The PDK used here is IHP SG13G2 with a modified .lib file: the timing, capacitance and power values were changed, while the .lef, .gds and wire RC files are unchanged. All results below are for the modified .lib, and differ from what the original PDK gives.

### src/rtl/axil_pkg.sv
// axil_pkg: shared AXI-Lite response codes and FSM state types for axil_reg_bridge.
package axil_pkg;

  localparam logic [1:0] RESP_OKAY   = 2'b00;
  localparam logic [1:0] RESP_SLVERR = 2'b10;

  typedef enum logic [1:0] {
    W_IDLE,
    W_EXEC,
    W_RESP
  } wr_state_t;

  typedef enum logic [1:0] {
    R_IDLE,
    R_EXEC,
    R_WAIT,
    R_RESP
  } rd_state_t;

endpackage

### src/rtl/axil_reg_bridge.sv
// axil_reg_bridge: AXI4-Lite slave that turns each write/read into a one-cycle
// register-bus strobe. Write and read channels are independent FSMs, each with
// one transaction in flight. All AXI outputs come straight from flops.
// Optional feature: define AXIL_ADDR_CHECK_EN to answer word addresses at or
// beyond NUM_REGS with SLVERR and no strobe; otherwise the index simply wraps.
module axil_reg_bridge
  import axil_pkg::*;
#(
  parameter  int ADDR_W   = 21,
  parameter  int DATA_W   = 32,
  parameter  int NUM_REGS = 16,
  localparam int IDX_W    = $clog2(NUM_REGS),
  localparam int STRB_W   = DATA_W / 8
) (
  input  logic              clk,
  input  logic              rst,
  input  logic              s_axil_awvalid,
  output logic              s_axil_awready,
  input  logic [ADDR_W-1:0] s_axil_awaddr,
  input  logic [2:0]        s_axil_awprot,
  input  logic              s_axil_wvalid,
  output logic              s_axil_wready,
  input  logic [DATA_W-1:0] s_axil_wdata,
  input  logic [STRB_W-1:0] s_axil_wstrb,
  output logic              s_axil_bvalid,
  input  logic              s_axil_bready,
  output logic [1:0]        s_axil_bresp,
  input  logic              s_axil_arvalid,
  output logic              s_axil_arready,
  input  logic [ADDR_W-1:0] s_axil_araddr,
  input  logic [2:0]        s_axil_arprot,
  output logic              s_axil_rvalid,
  input  logic              s_axil_rready,
  output logic [DATA_W-1:0] s_axil_rdata,
  output logic [1:0]        s_axil_rresp,
  output logic              reg_wr_en,
  output logic [IDX_W-1:0]  reg_wr_idx,
  output logic [DATA_W-1:0] reg_wr_data,
  output logic [STRB_W-1:0] reg_wr_strb,
  output logic              reg_rd_en,
  output logic [IDX_W-1:0]  reg_rd_idx,
  input  logic [DATA_W-1:0] reg_rd_data
);

  wr_state_t             wr_state_reg, wr_state_next;
  logic                  awready_reg, awready_next;
  logic                  wready_reg, wready_next;
  logic                  aw_held_reg, aw_held_next;
  logic                  w_held_reg, w_held_next;
  logic                  wr_err_reg, wr_err_next;
  logic                  wr_en_reg, wr_en_next;
  logic                  bvalid_reg, bvalid_next;
  logic [1:0]            bresp_reg, bresp_next;
  logic [IDX_W-1:0]      wr_idx_reg, wr_idx_next;
  logic [DATA_W-1:0]     wr_data_reg, wr_data_next;
  logic [STRB_W-1:0]     wr_strb_reg, wr_strb_next;

  rd_state_t             rd_state_reg, rd_state_next;
  logic                  arready_reg, arready_next;
  logic                  rd_err_reg, rd_err_next;
  logic                  rd_en_reg, rd_en_next;
  logic                  rvalid_reg, rvalid_next;
  logic [1:0]            rresp_reg, rresp_next;
  logic [IDX_W-1:0]      rd_idx_reg, rd_idx_next;
  logic [DATA_W-1:0]     rdata_reg, rdata_next;

  logic aw_fire, w_fire, ar_fire;
  logic aw_err, ar_err;
  logic unused_bits;

  assign aw_fire = s_axil_awvalid & awready_reg;
  assign w_fire  = s_axil_wvalid  & wready_reg;
  assign ar_fire = s_axil_arvalid & arready_reg;

`ifdef AXIL_ADDR_CHECK_EN
  assign aw_err = (s_axil_awaddr[ADDR_W-1:2] >= (ADDR_W-2)'(NUM_REGS));
  assign ar_err = (s_axil_araddr[ADDR_W-1:2] >= (ADDR_W-2)'(NUM_REGS));
`else
  assign aw_err = 1'b0;
  assign ar_err = 1'b0;
`endif

  // Protection bits and byte-offset/upper address bits carry no meaning here.
  assign unused_bits = ^{s_axil_awprot, s_axil_arprot, s_axil_awaddr, s_axil_araddr};

  // Write channel: gather AW and W in any order, strobe once, then respond.
  always_comb begin
    wr_state_next = wr_state_reg;
    awready_next  = awready_reg;
    wready_next   = wready_reg;
    aw_held_next  = aw_held_reg;
    w_held_next   = w_held_reg;
    wr_err_next   = wr_err_reg;
    wr_en_next    = 1'b0;
    bvalid_next   = bvalid_reg;
    bresp_next    = bresp_reg;
    wr_idx_next   = wr_idx_reg;
    wr_data_next  = wr_data_reg;
    wr_strb_next  = wr_strb_reg;
    case (wr_state_reg)
      W_IDLE: begin
        awready_next = ~aw_held_reg & ~aw_fire;
        wready_next  = ~w_held_reg & ~w_fire;
        if (aw_fire) begin
          aw_held_next = 1'b1;
          wr_idx_next  = s_axil_awaddr[2 +: IDX_W];
          wr_err_next  = aw_err;
        end
        if (w_fire) begin
          w_held_next  = 1'b1;
          wr_data_next = s_axil_wdata;
          wr_strb_next = s_axil_wstrb;
        end
        if ((aw_held_reg | aw_fire) && (w_held_reg | w_fire)) begin
          aw_held_next  = 1'b0;
          w_held_next   = 1'b0;
          // The error flag is only in the register if AW arrived earlier.
          wr_en_next    = aw_fire ? ~aw_err : ~wr_err_reg;
          wr_state_next = W_EXEC;
        end
      end
      W_EXEC: begin
        bvalid_next   = 1'b1;
        bresp_next    = wr_err_reg ? RESP_SLVERR : RESP_OKAY;
        wr_state_next = W_RESP;
      end
      W_RESP: begin
        if (s_axil_bready) begin
          bvalid_next   = 1'b0;
          awready_next  = 1'b1;
          wready_next   = 1'b1;
          wr_state_next = W_IDLE;
        end
      end
      default: wr_state_next = W_IDLE;
    endcase
  end

  // Write channel state and registered outputs.
  always_ff @(posedge clk or posedge rst) begin
    if (rst) begin
      wr_state_reg <= W_IDLE;
      awready_reg  <= 1'b0;
      wready_reg   <= 1'b0;
      aw_held_reg  <= 1'b0;
      w_held_reg   <= 1'b0;
      wr_err_reg   <= 1'b0;
      wr_en_reg    <= 1'b0;
      bvalid_reg   <= 1'b0;
      bresp_reg    <= RESP_OKAY;
      wr_idx_reg   <= '0;
      wr_data_reg  <= '0;
      wr_strb_reg  <= '0;
    end else begin
      wr_state_reg <= wr_state_next;
      awready_reg  <= awready_next;
      wready_reg   <= wready_next;
      aw_held_reg  <= aw_held_next;
      w_held_reg   <= w_held_next;
      wr_err_reg   <= wr_err_next;
      wr_en_reg    <= wr_en_next;
      bvalid_reg   <= bvalid_next;
      bresp_reg    <= bresp_next;
      wr_idx_reg   <= wr_idx_next;
      wr_data_reg  <= wr_data_next;
      wr_strb_reg  <= wr_strb_next;
    end
  end

  // Read channel: accept AR, strobe once, capture data a cycle later, respond.
  always_comb begin
    rd_state_next = rd_state_reg;
    arready_next  = arready_reg;
    rd_err_next   = rd_err_reg;
    rd_en_next    = 1'b0;
    rvalid_next   = rvalid_reg;
    rresp_next    = rresp_reg;
    rd_idx_next   = rd_idx_reg;
    rdata_next    = rdata_reg;
    case (rd_state_reg)
      R_IDLE: begin
        arready_next = ~ar_fire;
        if (ar_fire) begin
          rd_idx_next   = s_axil_araddr[2 +: IDX_W];
          rd_err_next   = ar_err;
          rd_en_next    = ~ar_err;
          rd_state_next = R_EXEC;
        end
      end
      R_EXEC: rd_state_next = R_WAIT;
      R_WAIT: begin
        rdata_next    = rd_err_reg ? '0 : reg_rd_data;
        rresp_next    = rd_err_reg ? RESP_SLVERR : RESP_OKAY;
        rvalid_next   = 1'b1;
        rd_state_next = R_RESP;
      end
      R_RESP: begin
        if (s_axil_rready) begin
          rvalid_next   = 1'b0;
          arready_next  = 1'b1;
          rd_state_next = R_IDLE;
        end
      end
      default: rd_state_next = R_IDLE;
    endcase
  end

  // Read channel state and registered outputs.
  always_ff @(posedge clk or posedge rst) begin
    if (rst) begin
      rd_state_reg <= R_IDLE;
      arready_reg  <= 1'b0;
      rd_err_reg   <= 1'b0;
      rd_en_reg    <= 1'b0;
      rvalid_reg   <= 1'b0;
      rresp_reg    <= RESP_OKAY;
      rd_idx_reg   <= '0;
      rdata_reg    <= '0;
    end else begin
      rd_state_reg <= rd_state_next;
      arready_reg  <= arready_next;
      rd_err_reg   <= rd_err_next;
      rd_en_reg    <= rd_en_next;
      rvalid_reg   <= rvalid_next;
      rresp_reg    <= rresp_next;
      rd_idx_reg   <= rd_idx_next;
      rdata_reg    <= rdata_next;
    end
  end

  assign s_axil_awready = awready_reg;
  assign s_axil_wready  = wready_reg;
  assign s_axil_bvalid  = bvalid_reg;
  assign s_axil_bresp   = bresp_reg;
  assign s_axil_arready = arready_reg;
  assign s_axil_rvalid  = rvalid_reg;
  assign s_axil_rdata   = rdata_reg;
  assign s_axil_rresp   = rresp_reg;
  assign reg_wr_en      = wr_en_reg;
  assign reg_wr_idx     = wr_idx_reg;
  assign reg_wr_data    = wr_data_reg;
  assign reg_wr_strb    = wr_strb_reg;
  assign reg_rd_en      = rd_en_reg;
  assign reg_rd_idx     = rd_idx_reg;

endmodule

### config.mk
export PLATFORM = ihp-sg13g2
export DESIGN_NAME = axil_reg_bridge
export DESIGN_NICKNAME = d
export VERILOG_FILES = /design/src/rtl/axil_pkg.sv /design/src/rtl/axil_reg_bridge.sv
export SDC_FILE = /design/constraint.sdc
export NUM_CORES = 1
export LEC_CHECK = 0
export BUFFER_PORTS_ARGS = -buffer_cell sg13g2_buf_2
export CAP_MARGIN = 30
export CELL_PAD_IN_SITES_DETAIL_PLACEMENT = 0
export CELL_PAD_IN_SITES_GLOBAL_PLACEMENT = 1
export CORE_MARGIN = 17
export CORE_UTILIZATION = 36
export CTS_BUF_LIST = sg13g2_buf_16
export DETAILED_ROUTE_END_ITERATION = 16
export GPL_TIMING_DRIVEN = 1
export LIB_FILES = /design/modified/sg13g2_stdcell_typ_1p20V_25C.lib
export PLACE_DENSITY = 0.92
export REMOVE_ABC_BUFFERS = 1
export SLEW_MARGIN = 20
export SYNTH_ARGS = -nofsm -noshare
export SYNTH_HDL_FRONTEND = slang
export SYNTH_SLANG_ARGS = --single-unit
### constraint.sdc
create_clock -name clk -period 2.2 [get_ports clk]
set_input_delay 0.33 -clock clk [delete_from_list [all_inputs] [get_ports clk]]
set_output_delay 0.33 -clock clk [all_outputs]
set_load 0.05 [all_outputs]
### ihp-sg13g2_excerpts/config.mk
# From ihp-sg13g2/config.mk (excerpt)
# A value set with ?= is a default, which the design's own settings replace.
export DONT_USE_CELLS += \
sg13g2_lgcp_1 \
sg13g2_sighold \
sg13g2_slgcp_1 \
sg13g2_dfrbp_2
export CORE_MARGIN ?= 17.5
export PLACE_DENSITY ?= 0.65
export MIN_ROUTING_LAYER    ?= Metal2
export MAX_ROUTING_LAYER    ?= Metal5
### ihp-sg13g2_excerpts/tech.lef
# From ihp-sg13g2/lef/sg13g2_tech.lef (excerpt)
LAYER Metal2
  TYPE ROUTING ;
  DIRECTION VERTICAL ;
  PITCH 0.48 ;
  WIDTH 0.20 ;
END Metal2
LAYER Metal3
  TYPE ROUTING ;
  DIRECTION HORIZONTAL ;
  PITCH 0.42 ;
  WIDTH 0.20 ;
END Metal3
LAYER Metal4
  TYPE ROUTING ;
  DIRECTION VERTICAL ;
  PITCH 0.48 ;
  WIDTH 0.20 ;
END Metal4
LAYER Metal5
  TYPE ROUTING ;
  DIRECTION HORIZONTAL ;
  PITCH 0.42 ;
  WIDTH 0.20 ;
END Metal5
# From ihp-sg13g2/lef/sg13g2_stdcell.lef (excerpt)
SITE CoreSite
  CLASS CORE ;
  SIZE 0.48 BY 3.78 ;
END CoreSite
### ihp-sg13g2_excerpts/setRC.tcl
# From ihp-sg13g2/setRC.tcl (excerpt)
# kohm/um and pF/um, for estimates until the routed wires are extracted.
set_layer_rc -layer Metal2 -resistance 2.53519E-03 -capacitance 1.69121E-04
set_layer_rc -layer Metal3 -resistance 1.54329E-03 -capacitance 1.82832E-04
set_layer_rc -layer Metal4 -resistance 6.31424E-04 -capacitance 1.66454E-04
set_layer_rc -layer Metal5 -resistance 6.84051E-04 -capacitance 8.57431E-05
set_wire_rc -signal -resistance 2.07259E-03 -capacitance 1.73072E-04
set_wire_rc -clock -resistance 2.48603E-03 -capacitance 1.44812E-04
### ihp-sg13g2_excerpts/modified/cells.lib
/* Modified .lib (not the original IHP SG13G2 values) */
/* Excerpt of the modified library that the flow read. Cells: for some kinds of gate, the type with
   the most total area after synthesis of run 1. Some cells of the worst setup path after synthesis
   of run 1 are included. Some of that path's arcs have their delay table, with only the index
   points near the path's slews and loads. Of an arc's conditions, only those that set its delay on
   the path are kept. The other tables are samples, cut to their first index points. Everything else
   is left out. */
/* /design/modified/sg13g2_stdcell_typ_1p20V_25C.lib (modified) */
library (sg13g2_stdcell_typ_1p20V_25C) {
  delay_model : table_lookup;
  capacitive_load_unit (1,pf);
  leakage_power_unit : "1pW";
  time_unit : "1ns";
  voltage_unit : "1V";
  nom_voltage : 1.2;
  power_lut_template (POWER_7x7ds1) {
    variable_1 : input_transition_time;
    variable_2 : total_output_net_capacitance;
  }
  lu_table_template (TIMING_DELAY_7x7ds1) {
    variable_1 : input_net_transition;
    variable_2 : total_output_net_capacitance;
  }
  power_lut_template (passive_POWER_7x1ds1) {
    variable_1 : input_transition_time;
  }
  cell (sg13g2_a21oi_1) {
    area : 9.072;
    cell_leakage_power : 273.6;
    pin (Y) {
      direction : "output";
      function : "!((A1*A2)+B1)";
      max_capacitance : 0.3;
      timing () {
        related_pin : "A1";
        timing_sense : negative_unate;
        timing_type : combinational;
        cell_rise (TIMING_DELAY_7x7ds1) {
          index_1 ("0.0186, 0.0966");
          index_2 ("0.001, 0.0234, 0.039");
          values ( \
            "0.032368, 0.123305, 0.185428", \
            "0.050127, 0.145702, 0.208117" \
          );
        }
      }
      internal_power () {
        related_pin : "B1";
        rise_power (POWER_7x7ds1) {
          index_1 ("0.0186, 0.0966");
          index_2 ("0.001, 0.0234, 0.039");
          values ( \
            "0.00149925, 0.00179838, 0.00177079", \
            "0.00145951, 0.00163201, 0.00166412" \
          );
        }
      }
    }
    pin (A1) {
      direction : "input";
      capacitance : 0.00268239;
      rise_capacitance : 0.00265747;
      fall_capacitance : 0.00270731;
    }
    pin (A2) {
      direction : "input";
      capacitance : 0.00271405;
      rise_capacitance : 0.00275528;
      fall_capacitance : 0.00267281;
    }
    pin (B1) {
      direction : "input";
      capacitance : 0.00256168;
      rise_capacitance : 0.00262443;
      fall_capacitance : 0.00249893;
    }
  }
  cell (sg13g2_and3_1) {
    area : 12.7008;
    cell_leakage_power : 312.39;
    pin (X) {
      direction : "output";
      function : "(A*B*C)";
      max_capacitance : 0.3;
      timing () {
        related_pin : "A";
        timing_sense : positive_unate;
        timing_type : combinational;
        cell_rise (TIMING_DELAY_7x7ds1) {
          index_1 ("0.0186, 0.0966");
          index_2 ("0.001, 0.0234");
          values ( \
            "0.0809104, 0.148957", \
            "0.10953, 0.178036" \
          );
        }
      }
    }
    pin (A) {
      direction : "input";
      capacitance : 0.00185108;
      rise_capacitance : 0.00184588;
      fall_capacitance : 0.00185627;
    }
    pin (B) {
      direction : "input";
      capacitance : 0.00183552;
      rise_capacitance : 0.00186627;
      fall_capacitance : 0.00180477;
    }
    pin (C) {
      direction : "input";
      capacitance : 0.00184141;
      rise_capacitance : 0.00188093;
      fall_capacitance : 0.0018019;
    }
  }
  cell (sg13g2_buf_4) {
    area : 14.5152;
    pin (X) {
      direction : "output";
      function : "A";
      max_capacitance : 1.2;
      timing () {
        related_pin : "A";
        timing_sense : positive_unate;
        timing_type : combinational;
        cell_fall (TIMING_DELAY_7x7ds1) {
          index_1 ("0.0966, 0.174");
          index_2 ("0.001, 0.0936, 0.156");
          values ( \
            "0.105836, 0.174958, 0.212663", \
            "0.131997, 0.20333, 0.241001" \
          );
        }
      }
    }
    pin (A) {
      direction : "input";
      capacitance : 0.00373917;
      rise_capacitance : 0.00389779;
      fall_capacitance : 0.00358056;
    }
  }
  cell (sg13g2_buf_8) {
    area : 23.5872;
    cell_leakage_power : 914.351;
    pin (X) {
      direction : "output";
      function : "A";
      max_capacitance : 2.4;
      timing () {
        related_pin : "A";
        timing_sense : positive_unate;
        timing_type : combinational;
        cell_fall (TIMING_DELAY_7x7ds1) {
          index_1 ("0.0186, 0.0966, 0.174");
          index_2 ("0.001, 0.1872");
          values ( \
            "0.0668232, 0.136299", \
            "0.10621, 0.176968", \
            "0.132433, 0.205485" \
          );
        }
      }
    }
    pin (A) {
      direction : "input";
      capacitance : 0.00865144;
      rise_capacitance : 0.00879594;
      fall_capacitance : 0.00850695;
    }
  }
  cell (sg13g2_dfrbpq_1) {
    area : 48.9888;
    cell_leakage_power : 878.088;
    pin (Q) {
      direction : "output";
      function : "IQ";
      max_capacitance : 0.3;
      timing () {
        related_pin : "CLK";
        timing_sense : non_unate;
        timing_type : rising_edge;
        cell_rise (TIMING_DELAY_7x7ds1) {
          index_1 ("0.0186, 0.0966, 0.174");
          index_2 ("0.0234, 0.039, 0.0648, 0.108");
          values ( \
            "0.232634, 0.278116, 0.353579, 0.479098", \
            "0.272687, 0.318291, 0.393378, 0.51898", \
            "0.299513, 0.345105, 0.420181, 0.545744" \
          );
        }
      }
    }
    pin (CLK) {
      direction : "input";
      capacitance : 0.00254811;
      rise_capacitance : 0.0027318;
      fall_capacitance : 0.00233379;
      internal_power () {
        rise_power (passive_POWER_7x1ds1) {
          index_1 ("0.0186, 0.0966");
          values ( \
            "0.00839557, 0.00810198" \
          );
        }
      }
    }
    pin (D) {
      direction : "input";
      capacitance : 0.00130605;
      rise_capacitance : 0.00129677;
      fall_capacitance : 0.00131534;
    }
    pin (RESET_B) {
      direction : "input";
      capacitance : 0.00467973;
      rise_capacitance : 0.00468886;
      fall_capacitance : 0.00467211;
    }
    ff (IQ,IQN) {
      clear : "RESET_B'";
      clocked_on : "CLK";
      next_state : "D";
    }
  }
  cell (sg13g2_inv_1) {
    area : 5.4432;
    cell_leakage_power : 102.065;
    pin (Y) {
      direction : "output";
      function : "!(A)";
      max_capacitance : 0.3;
      timing () {
        related_pin : "A";
        timing_sense : negative_unate;
        timing_type : combinational;
        cell_rise (TIMING_DELAY_7x7ds1) {
          index_1 ("0.0186, 0.0966");
          index_2 ("0.001, 0.0234");
          values ( \
            "0.0197421, 0.081501", \
            "0.0382401, 0.122284" \
          );
        }
      }
    }
    pin (A) {
      direction : "input";
      capacitance : 0.00220794;
      rise_capacitance : 0.00224778;
      fall_capacitance : 0.0021681;
    }
  }
  cell (sg13g2_mux2_1) {
    area : 18.144;
    cell_leakage_power : 312.851;
    pin (X) {
      direction : "output";
      function : "(!S*A0)+(S*A1)";
      max_capacitance : 0.3;
      timing () {
        related_pin : "S";
        timing_sense : negative_unate;
        timing_type : combinational;
        when : "(A0 * !A1)";
        cell_rise (TIMING_DELAY_7x7ds1) {
          index_1 ("0.0186, 0.0966");
          index_2 ("0.001, 0.0234");
          values ( \
            "0.0751153, 0.120123", \
            "0.0967609, 0.141836" \
          );
        }
      }
      internal_power () {
        related_pin : "S";
        rise_power (POWER_7x7ds1) {
          index_1 ("0.0186, 0.0966");
          index_2 ("0.001, 0.0234, 0.039");
          values ( \
            "0.00689835, 0.0071876, 0.0072085", \
            "0.00682893, 0.00710351, 0.0071479" \
          );
        }
      }
    }
    pin (A0) {
      direction : "input";
      capacitance : 0.00219663;
      rise_capacitance : 0.00223018;
      fall_capacitance : 0.00216308;
    }
    pin (A1) {
      direction : "input";
      capacitance : 0.00227884;
      rise_capacitance : 0.00231225;
      fall_capacitance : 0.00224543;
    }
    pin (S) {
      direction : "input";
      capacitance : 0.00398974;
      rise_capacitance : 0.00402631;
      fall_capacitance : 0.00395318;
    }
  }
  cell (sg13g2_nand2_1) {
    area : 7.2576;
    cell_leakage_power : 146.242;
    pin (Y) {
      direction : "output";
      function : "!(A*B)";
      max_capacitance : 0.3;
    }
    pin (A) {
      direction : "input";
      capacitance : 0.00274163;
      rise_capacitance : 0.00278126;
      fall_capacitance : 0.00270201;
    }
    pin (B) {
      direction : "input";
      capacitance : 0.00282921;
      rise_capacitance : 0.00294123;
      fall_capacitance : 0.00271719;
    }
  }
  cell (sg13g2_nand3_1) {
    area : 9.072;
    pin (Y) {
      direction : "output";
      function : "!(A*B*C)";
      max_capacitance : 0.3;
      timing () {
        related_pin : "A";
        timing_sense : negative_unate;
        timing_type : combinational;
        cell_fall (TIMING_DELAY_7x7ds1) {
          index_1 ("0.0966, 0.174, 0.3294");
          index_2 ("0.001, 0.0234, 0.039");
          values ( \
            "0.0756685, 0.236618, 0.338635", \
            "0.0933402, 0.275039, 0.379074", \
            "0.117879, 0.339216, 0.453575" \
          );
        }
      }
    }
    pin (A) {
      direction : "input";
      capacitance : 0.00273578;
      rise_capacitance : 0.00276995;
      fall_capacitance : 0.00270161;
    }
    pin (B) {
      direction : "input";
      capacitance : 0.00285902;
      rise_capacitance : 0.00295916;
      fall_capacitance : 0.00275887;
    }
    pin (C) {
      direction : "input";
      capacitance : 0.00283021;
      rise_capacitance : 0.00294524;
      fall_capacitance : 0.00271519;
    }
  }
  cell (sg13g2_nor2b_1) {
    area : 9.072;
    cell_leakage_power : 222.741;
    pin (Y) {
      direction : "output";
      function : "!(A+!B_N)";
      max_capacitance : 0.3;
      timing () {
        related_pin : "A";
        timing_sense : negative_unate;
        timing_type : combinational;
        cell_rise (TIMING_DELAY_7x7ds1) {
          index_1 ("0.0186, 0.0966, 0.174");
          index_2 ("0.001, 0.0234");
          values ( \
            "0.032143, 0.15296", \
            "0.0530112, 0.185058", \
            "0.0642608, 0.21549" \
          );
        }
      }
    }
    pin (A) {
      direction : "input";
      capacitance : 0.00254343;
      rise_capacitance : 0.00260772;
      fall_capacitance : 0.00247913;
    }
    pin (B_N) {
      direction : "input";
      capacitance : 0.00197136;
      rise_capacitance : 0.00199763;
      fall_capacitance : 0.00194509;
    }
  }
  cell (sg13g2_o21ai_1) {
    area : 9.072;
    cell_leakage_power : 234.284;
    pin (Y) {
      direction : "output";
      function : "!((A1+A2)*B1)";
      max_capacitance : 0.3;
      timing () {
        related_pin : "A1";
        timing_sense : negative_unate;
        timing_type : combinational;
        cell_rise (TIMING_DELAY_7x7ds1) {
          index_1 ("0.0186, 0.0966");
          index_2 ("0.001, 0.0234, 0.039");
          values ( \
            "0.0494627, 0.165484, 0.244928", \
            "0.0705577, 0.189464, 0.269117" \
          );
        }
      }
    }
    pin (A1) {
      direction : "input";
      capacitance : 0.00249495;
      rise_capacitance : 0.00256349;
      fall_capacitance : 0.0024264;
    }
    pin (A2) {
      direction : "input";
      capacitance : 0.00247204;
      rise_capacitance : 0.00261038;
      fall_capacitance : 0.00233371;
    }
    pin (B1) {
      direction : "input";
      capacitance : 0.00237513;
      rise_capacitance : 0.00244172;
      fall_capacitance : 0.00230853;
    }
  }
  cell (sg13g2_tielo) {
    area : 7.2576;
    cell_leakage_power : 96.6062;
    pin (L_LO) {
      direction : "output";
      function : "0";
    }
  }
}
(results with the modified .lib)
Word level (Yosys, flattened, before mapping)
Cells that the tools add are included.
Widths: inputs -> output; s select.

storage, ports and cells
  flip-flop bits (word level) = 89
  bits of input ports = 123
  output and inout bits = 87
  word-level logic and storage cells = 80

operators by class
  equality and inequality tests = 9
  mux-type cells = 23
  bitwise operators = 12
  reductions and logical operators = 20

operator list
  kind                count
  $reduce_and 2->1    11
  $mux 1              12
  $reduce_bool 2->1   6
  $pmux 1 s2          5
  $mux 2              4
  $ne 2x2->1 const B  4
  $pmux 2 s4          1
  $eq 2x2->1 const B  3
  $pmux 2 s3          1
  $and 1x1->1         5
  $not 1->1           5
  $eq 2x1->1 const B  2
  $logic_not 2->1     2
  $or 1x1->1          2
  $logic_and 1x1->1   1

Depth between registers and ports, before layout
Gate-level depths: netlist of run 1.

  depth in word-level cells = 5
  mapped depth = 5
  gate-level depth less buffers = 3

Worst setup path after synthesis of run 1
Ideal clock, no wire load.

  path kind = reg2reg
  from = register wready_reg (netlist: s_axil_wready)
  to = register wr_data_reg[0] (netlist: reg_wr_data[0])
  library setup time = 0.123 ns
  data arrival time = 0.780 ns
  required time = 2.077 ns
  slack = 1.297 ns
  stages on the path, launching flop included = 5
  path through = dfrbpq_1 nand3_1 buf_4 buf_8 mux2_1

on the way
  cells in the longest elaborated chain, start to end = 2

RTL lines
  what                               line                    source
  start: declaration                 axil_reg_bridge.sv:47   logic wready_reg, wready_next;
  start signal: assignment           axil_reg_bridge.sv:157  wready_reg <= wready_next;
  $and 1x1->1                        axil_reg_bridge.sv:72   assign w_fire = s_axil_wvalid & wready_reg;
  $reduce_and 2->1 (no source line)  --
  end signal: assignment             axil_reg_bridge.sv:165  wr_data_reg <= wr_data_next;
  end: declaration                   axil_reg_bridge.sv:55   logic [DATA_W-1:0] wr_data_reg, wr_data_next;

No other way between the ends.
A chain may end at the register's enable or synchronous reset.

Final worst setup path of run 1
  from = register wr_state_reg[1]
  to = register wr_data_reg[21] (netlist: reg_wr_data[21])

on the way
  cells in the longest elaborated chain, start to end = 2

RTL lines
  what                               line                    source
  start: declaration                 axil_reg_bridge.sv:45   wr_state_t wr_state_reg, wr_state_next;
  start signal: assignment           axil_reg_bridge.sv:155  wr_state_reg <= wr_state_next;
  $logic_not 2->1                    axil_reg_bridge.sv:100  case (wr_state_reg)
  $reduce_and 2->1 (no source line)  --

No other way between the ends.

The excerpt's cells in the synthesized netlist of run 1
instances and area
  cell type        count  area (um^2)
  dfrbpq_1         89     4360.0
  mux2_1           76     1378.9
  a21oi_1          8      72.6
  buf_8            3      70.8
  nor2b_1          6      54.4
  inv_1            8      43.5
  nand2_1          4      29.0
  nand3_1          2      18.1
  buf_4            1      14.5
  and3_1           1      12.7
  o21ai_1          1      9.1
  tielo            1      7.3
  other types (9)  18     170.5
  total            218    6241.5

Cell delays on the worst setup path before layout of run 1
Ideal clock, no wire load.

launch
  path kind = reg2reg
  clock arrival at the launching flip-flop = 0.0000 ns

arc by arc
  cell type  timing arc  edge in and out  input transition (ns)  fanout  load (pF)  arc delay (ns)  arrival at the output (ns)
  dfrbpq_1   CLK to Q    rise to rise     0.0000                 4       0.0577     0.3232          0.3232
  nand3_1    A to Y      rise to fall     0.2525                 1       0.0036     0.1290          0.4522
  buf_4      A to X      fall to fall     0.1007                 10      0.0532     0.1462          0.5984
  buf_8      A to X      fall to fall     0.0595                 10      0.0395     0.1020          0.7004
  mux2_1     S to X      fall to rise     0.0334                 1       0.0013     0.0798          0.7802

at the end point
  data arrival time = 0.7802 ns
  required time = 2.0774 ns
  slack = 1.2972 ns

(results with the modified .lib)
==> reports/qor.csv, run 1 <==
stage;metric;value;unit
outcome;run_status;complete, but fails checks;
outcome;failed_checks;fanout limit;
pwr;leakagePower;953.7;nW
timing;rsz0062_at_grt;no;
critical_path;critPathRequiredTime;2.30;ns
logic_synthesis;netlist.area_leader.share;0.6986;
placement;preCtsSetupSlack;0.8979;ns
pwr;finalPower;6.601;mW
clocking;cts_sinks;89;
pwr;vdd_ir_drop_max;5026;µV
clocking;tritoncts;built;
timing;setup_ws;0.9786;ns
placement;post-dp-hpwl;10540;µm
clocking;clockRootBuffer;sg13g2_buf_16;
clocking;clkTransAtPathRegs;0.03;ns
grt;grt_pass1_wl;19480;µm
cells_and_area;antenna_cells;0;
logic_synthesis;synth.ff_latch_count;89;
die;vertical_extent_of_the_die;165.7;µm
logic_synthesis;synthDistinctLibCells;21;
die;taps;0;
die;core-area;16840;µm²
cells_and_area;final_layout_size_suffix_gt1_frac;0.4374;
critical_path;worst-path-buf-inv;2;
placement;dpl.cell_count;399;
pwr;power_density;766.9;nW/µm²
timing;finalHoldViolCount;0;
grt;maximum_number_of_pins_on_one_net_before_global_route_repair;17;
grt;globalRoute.totalOverflow;0;
drt;post_drt_via_cell_ratio;5.359;
timing;timing.hold.ws;0.2380;ns
drt;routed_wire_length_per_instance;30.22;µm
critical_path;worst_setup_path_end_kind;flop;
clocking;post_cts_resize_count;0;
clocking;clock_latency;0.22;ns
timing;setup_tns;0;ns
die;die-area;27450;µm²
hold_path;hold_path.class;in -> reg;
critical_path;slowest_library_cell_on_the_worst_path;sg13g2_nand3_1;
timing;worst_margin_slew;0.3248;ns
timing;finClkSkew;0.001794;ns
critical_path;worstPathArrival;1.32;ns
cells_and_area;final-instance-count-excl-fill;423;
critical_path;timing.setup.critical_path_class;reg -> reg;
placement;numPortBuffers;165;
die;placementRows;34;
timing;fmax;818.7;MHz
clocking;numCtsBuffers;17;
critical_path;timing.critical_path.max_delay_family;simple AND/OR/NAND/NOR gates;
clocking;cts_htree_levels;4;
placement;placed_area;7798;µm²
grt;grt_pass1_vias;2596;
cells_and_area;layout.nets;541;
timing;drv_slew;0;
timing;worst_slew_margin_rel;0.8705;
grt;groute.layer.metal3.usage;0.1088;
critical_path;critical_path.max_fanout;8;
timing;timing.final.crit_share;0.5552;
drt;vias;2267;
logic_synthesis;synthTopCellsByArea;sg13g2_dfrbpq_1, sg13g2_mux2_1, sg13g2_a21oi_1;
logic_synthesis;yosysTopAreaCell;sg13g2_dfrbpq_1;
grt;use_metal4;0;
grt;grt.total_usage;0.06396;
cells_and_area;final_core_util;0.5111;
critical_path;timing.critical_path.slowest_cell_delay;0.31;ns
drt;wl;12780;µm
job;timing.max_cap.violations;0;
timing;drv_fanout;1;
grt;gr-usage-metal2;0.1519;
clocking;clk_path_buf_depth;2;
cells_and_area;area_growth;37.91;%
drt;drtIter0Drc;66;
die;die-width;165.7;µm
placement;gp_congestion;0.5768;
grt;number_of_antenna_violations_at_the_first_check_in_global_routing;0;
logic_synthesis;syn-mean-instance-area;28.63;µm²
drt;ant_nets;0;
drt;drt_drc_violations_left;0;
logic_synthesis;synth-seq-area-share;0.6986;
die;floorplan.initialDensity;0.3706;
clocking;postCtsSetupRepairBufs;0;
logic_synthesis;synth.yosys.warnings;1;
grt;top_usage_layer;Metal2;
critical_path;crit_path_cell_trace;nor2_2, nand3_1, buf_4, buf_1, mux2_1;
clocking;cts_hold_buffers;0;
cells_and_area;stdcell_area;8608;µm²
logic_synthesis;synth_cells;218;
logic_synthesis;mappedNetlistArea;6242;µm²
die;ios;210;
critical_path;start_kind;flop;
timing;post-route-min-period;1.221;ns
drt;drt_pass1_iterations;4;
timing;setup_viol;0;
-- per-layer routing --
layer   vias up  wire length (µm)  share of wire
Metal1     1228                 -              -
Metal2     1025              6726           0.53
Metal3       14              6003           0.47
Metal4        0                54         0.0042
Metal5        -                 0              0
-- layout make-up --
cell class / instances / area, µm²
repair buffers: 191 / 1693
tie cells: 4 / 29.03
fillers: 923 / 8234
clock inverters: 7 / 38.10
inverters: 8 / 43.55
clock buffers: 17 / 771.1
multi-input cells: 107 / 1673
flip-flops and latches: 89 / 4360
-- final timing paths --
| kind | start | end | slack [ns] | cells after the start |
|---|---|---|---|---|
| worst max register to register | wr_state_reg[1] | reg_wr_data[21] | 0.98 | 5 |
| worst min-delay path | s_axil_bready | s_axil_bvalid | 0.24 | 2 |
| min in group asynchronous | rst | s_axil_rdata[6] | 0.47 | 2 |
| worst max-delay path | wr_state_reg[1] | reg_wr_data[21] | 0.98 | 5 |
| worst min register to register | s_axil_bvalid | s_axil_bvalid | 0.27 | 2 |
| max in group asynchronous | rst | reg_wr_strb[1] | 1.17 | 4 |
-- synthesized netlist by cell type --
| library cell | count |
|---|---|
| sg13g2_inv_1 | 8 |
| sg13g2_nor2_1 | 1 |
| sg13g2_a21oi_1 | 8 |
| sg13g2_buf_2 | 4 |
| sg13g2_and2_1 | 1 |
| sg13g2_a21o_1 | 2 |
| sg13g2_nor2b_1 | 6 |
| sg13g2_dfrbpq_1 | 89 |
| sg13g2_tielo | 1 |
| sg13g2_buf_8 | 3 |
| sg13g2_mux2_1 | 76 |
| sg13g2_buf_1 | 5 |
| sg13g2_nand2b_1 | 2 |
| sg13g2_o21ai_1 | 1 |
| sg13g2_nand2_1 | 4 |
| sg13g2_nand3_1 | 2 |
| sg13g2_and3_1 | 1 |
| sg13g2_buf_4 | 1 |
| sg13g2_nor3_2 | 1 |
| sg13g2_a22oi_1 | 1 |
| sg13g2_nor2_2 | 1 |
-- cell usage in the layout, fill, tap and decap left out, drive strengths merged --
| cell type | synthesis | routed |
|---|---|---|
| a21o | 2 | 2 |
| a21oi | 8 | 8 |
| a22oi | 1 | 1 |
| and2 | 1 | 1 |
| and3 | 1 | 1 |
| buf | 13 | 208 |
| dfrbpq | 89 | 89 |
| inv | 8 | 15 |
| mux2 | 76 | 76 |
| nand2 | 4 | 4 |
| nand2b | 2 | 2 |
| nand3 | 2 | 2 |
| nor2 | 2 | 2 |
| nor2b | 6 | 6 |
| nor3 | 1 | 1 |
| o21ai | 1 | 1 |
| tielo | 1 | 4 |
-- logic make-up after synthesis --
logic type | count (synthesis) | synth area share
AND/OR/NAND/NOR | 19 | 0.02820
flip-flops | 89 | 0.6986
buffers and inverters | 21 | 0.03227
AO/OA/AOI/OAI | 12 | 0.01889
multiplexers | 76 | 0.2209
other | 1 | 0.001163
-- report_power, final --
part           internal (mW)  total [mW]  switching (mW)
logic                  0.790        2.56            1.77
clock network          0.809        1.28           0.465
registers               2.51        2.76           0.254
(Power assumes the default switching activity.)
==> run 2, diff against run 1 <==
clock period = 1.2 ns   (was 2.2 ns; I/O delays follow)
(results with the modified .lib)
==> run 2 against run 1 <==
The run still ends with fanout limit unresolved; largest cell class unchanged; hold slack lost 0.15 ns; die area is the same; largest power group unchanged; critical endpoint is now reg_wr_data[18]; clock skew grew 0.0011 ns; fmax grew 21%.
==> reports/qor.csv, run 2 (same netlist as run 1, synthesis figures left out) <==
stage;metric;value;unit;change
outcome;run_status;complete, but fails checks;;
outcome;failed_checks;fanout limit;;
critical_path;critical_path.endpoint;reg_wr_data[18];;
timing;worst_margin_slew;0.2206;ns;-0.1041 ns
timing;post-route-min-period;1.009;ns;-0.2123 ns
drt;drt_pass1_iterations;4;;unchanged
timing;drv_slew;0;;unchanged
drt;dr_wl_metal3;5960;µm;-0.72%
cells_and_area;layout.cells.most_common;sg13g2_buf_2;;
die;vertical_extent_of_the_die;165.7;µm;unchanged
timing;setup_ws;0.1909;ns;-0.7877 ns
cells_and_area;mostFrequentLayoutCells;sg13g2_buf_2, sg13g2_dfrbpq_1, sg13g2_mux2_1;;
clocking;cts_htree_levels;4;;unchanged
grt;maximum_number_of_pins_on_one_net_before_global_route_repair;17;;unchanged
die;placementRows;34;;unchanged
cells_and_area;layout.nets;546;;+0.92%
pwr;leakagePower;950.5;nW;-0.33%
hold_path;hold_path.class;in -> reg;;
critical_path;timing.critical_path.slowest_cell_delay;0.21;ns;-0.10 ns
critical_path;timing.critical_path.max_delay_family;buffers and inverters;;
cells_and_area;nFillCells;899;;-2.6%
pwr;power.share.sequential;0.417;;-0.002
critical_path;critPathRequiredTime;1.30;ns;-1.00 ns
timing;drv_fanout;1;;unchanged
critical_path;worstPathArrival;1.11;ns;-0.21 ns
timing;setup_viol;0;;unchanged
placement;preCtsSetupSlack;0.1994;ns;-0.6985 ns
critical_path;worst-path-buf-inv;2;;unchanged
pwr;power.net_switching;4.606;mW;+85%
critical_path;crit_path_cell_trace;nor2_2, nand3_1, buf_2, buf_1, mux2_1;;
timing;fmax;990.9;MHz;+21%
clocking;cts_hold_buffers;0;;unchanged
job;timing.max_cap.violations;0;;unchanged
drt;drt_drc_violations_left;0;;unchanged
die;ios;210;;unchanged
die;core-area;16840;µm²;unchanged
clocking;cts_sinks;89;;unchanged
timing;finalHoldViolCount;0;;unchanged
clocking;tritoncts;built;;
clocking;clk_path_buf_depth;2;;unchanged
timing;timing.final.crit_share;0.8410;;+0.2857
drt;routed_metal2_length;6851;µm;+1.9%
clocking;clockRootBuffer;sg13g2_buf_16;;
hold_path;hp-start;s_axil_bready;;
clocking;clock_latency;0.22;ns;about the same
placement;dpl.cell_count;404;;+1.3%
critical_path;timing.critical_path.from;wr_state_reg[1];;
clocking;postCtsSetupRepairBufs;0;;unchanged
drt;dr_wl_metal4;16;µm;-70%
placement;post-dp-hpwl;10610;µm;+0.70%
timing;rsz0062_at_grt;no;;
drt;routed_wire_length_per_instance;29.97;µm;-0.82%
cells_and_area;antenna_cells;0;;unchanged
pwr;comb_power_share;0.390;;+0.002
critical_path;timing.setup.critical_path_class;reg -> reg;;
drt;drtIter0Drc;70;;+6.1%
critical_path;worst-path-stages;5;;unchanged
die;die-width;165.7;µm;unchanged
timing;finClkSkew;0.002919;ns;+0.001125 ns
grt;grt_pass1_vias;2703;;+4.1%
drt;vias;2268;;+0.044%
pwr;p_clk_frac;0.193;;about the same
grt;globalRoute.totalOverflow;0;;unchanged
die;taps;0;;unchanged
pwr;netSwitchingFraction;0.3781;;+0.0009117
critical_path;slowest_library_cell_on_the_worst_path;sg13g2_dfrbpq_1;;
timing;worst_slew_margin_rel;0.9120;;+0.04153
critical_path;worst_setup_path_end_kind;flop;;
cells_and_area;final_layout_size_suffix_gt1_frac;0.4579;;+0.02059
die;floorplan.initialDensity;0.3706;;unchanged
critical_path;start_kind;flop;;
drt;ant_nets;0;;unchanged
grt;number_of_antenna_violations_at_the_first_check_in_global_routing;0;;unchanged
pwr;vdd_ir_drop_max;8097;µV;+61%
critical_path;r2r_start;wr_state_reg[1];;
critical_path;regToRegEndpoint;reg_wr_data[18];;
die;die-area;27450;µm²;unchanged
grt;grt.total_usage;0.06488;;+0.0009259
critical_path;r2r_setup_slack;0.19;ns;-0.79 ns
placement;numPortBuffers;165;;unchanged
cells_and_area;final-instance-count-excl-fill;428;;+1.2%
drt;post_drt_via_cell_ratio;5.299;;-1.1%
cells_and_area;area_growth;39.59;%;
grt;grt_pass1_wl;19870;µm;+2.0%
clocking;post_cts_resize_count;0;;unchanged
clocking;numCtsBuffers;17;;unchanged
drt;highest_layer;Metal4;;
critical_path;rr_worst_depth;5;;unchanged
clocking;clkTransAtPathRegs;0.03;ns;about the same
pwr;intPower;7.574;mW;+84%
drt;wl;12830;µm;+0.35%
critical_path;critical_path.max_fanout;8;;unchanged
pwr;power_density;1398;nW/µm²;+82%
placement;gp_congestion;0.5772;;about the same
[run 2: final cells by class]
class / count / area, µm² / share of cell area
Clock buffer: 17 / 771.1 / 0.08850
Clock inverter: 7 / 38.10 / 0.004373
Inverter: 8 / 43.55 / 0.004998
Multi-Input combinational cell: 107 / 1673 / 0.1920
Sequential cell: 89 / 4360 / 0.5004
Tie cell: 4 / 29.03 / 0.003332
Timing Repair Buffer: 196 / 1798 / 0.2064
[run 2: worst min path at each step]
| stage | to | slack, ns | cells past startpoint |
|---|---|---|---|
| 2_1_floorplan | s_axil_bvalid | 0.25 | 1 |
| 3_3_place_gp | aw_held_reg | 0.27 | 2 |
| 3_5_place_dp | s_axil_bvalid | 0.27 | 2 |
| 4_1_cts | s_axil_bvalid | 0.07 | 2 |
| 5_1_grt | s_axil_bvalid | 0.07 | 2 |
| 6_report | s_axil_bvalid | 0.09 | 2 |
[run 2: through the flow]
stage	util	instance area, µm²	power (mW)	setup TNS, ns	hold slack (ns)
after floorplan	-	6105	8.527	-75.32	0.2463
after global placement	0.4693	7904	9.805	0	0.2684
after detailed placement	0.4693	7904	9.916	0	0.2692
after CTS	0.5173	8713	12.32	0	0.07054
after global routing	0.5173	8713	12.78	0	0.06975
final	0.5173	8713	12.18	0	0.09157
[run 2: layer usage]
layer,up-vias,global-route usage
Metal5,-,0
Metal1,1235,-
Metal3,6,0.1076
Metal4,0,0
Metal2,1027,0.1578
[run 2: power groups by stage]
stage	Combinational [mW]	Clock, mW	Sequential, mW
floorplan	1.27	0	7.26
global placement	4.75	0	5.06
detailed placement	4.81	0	5.11
CTS	4.81	2.40	5.11
global route	5.03	2.52	5.23
finish	4.75	2.35	5.08
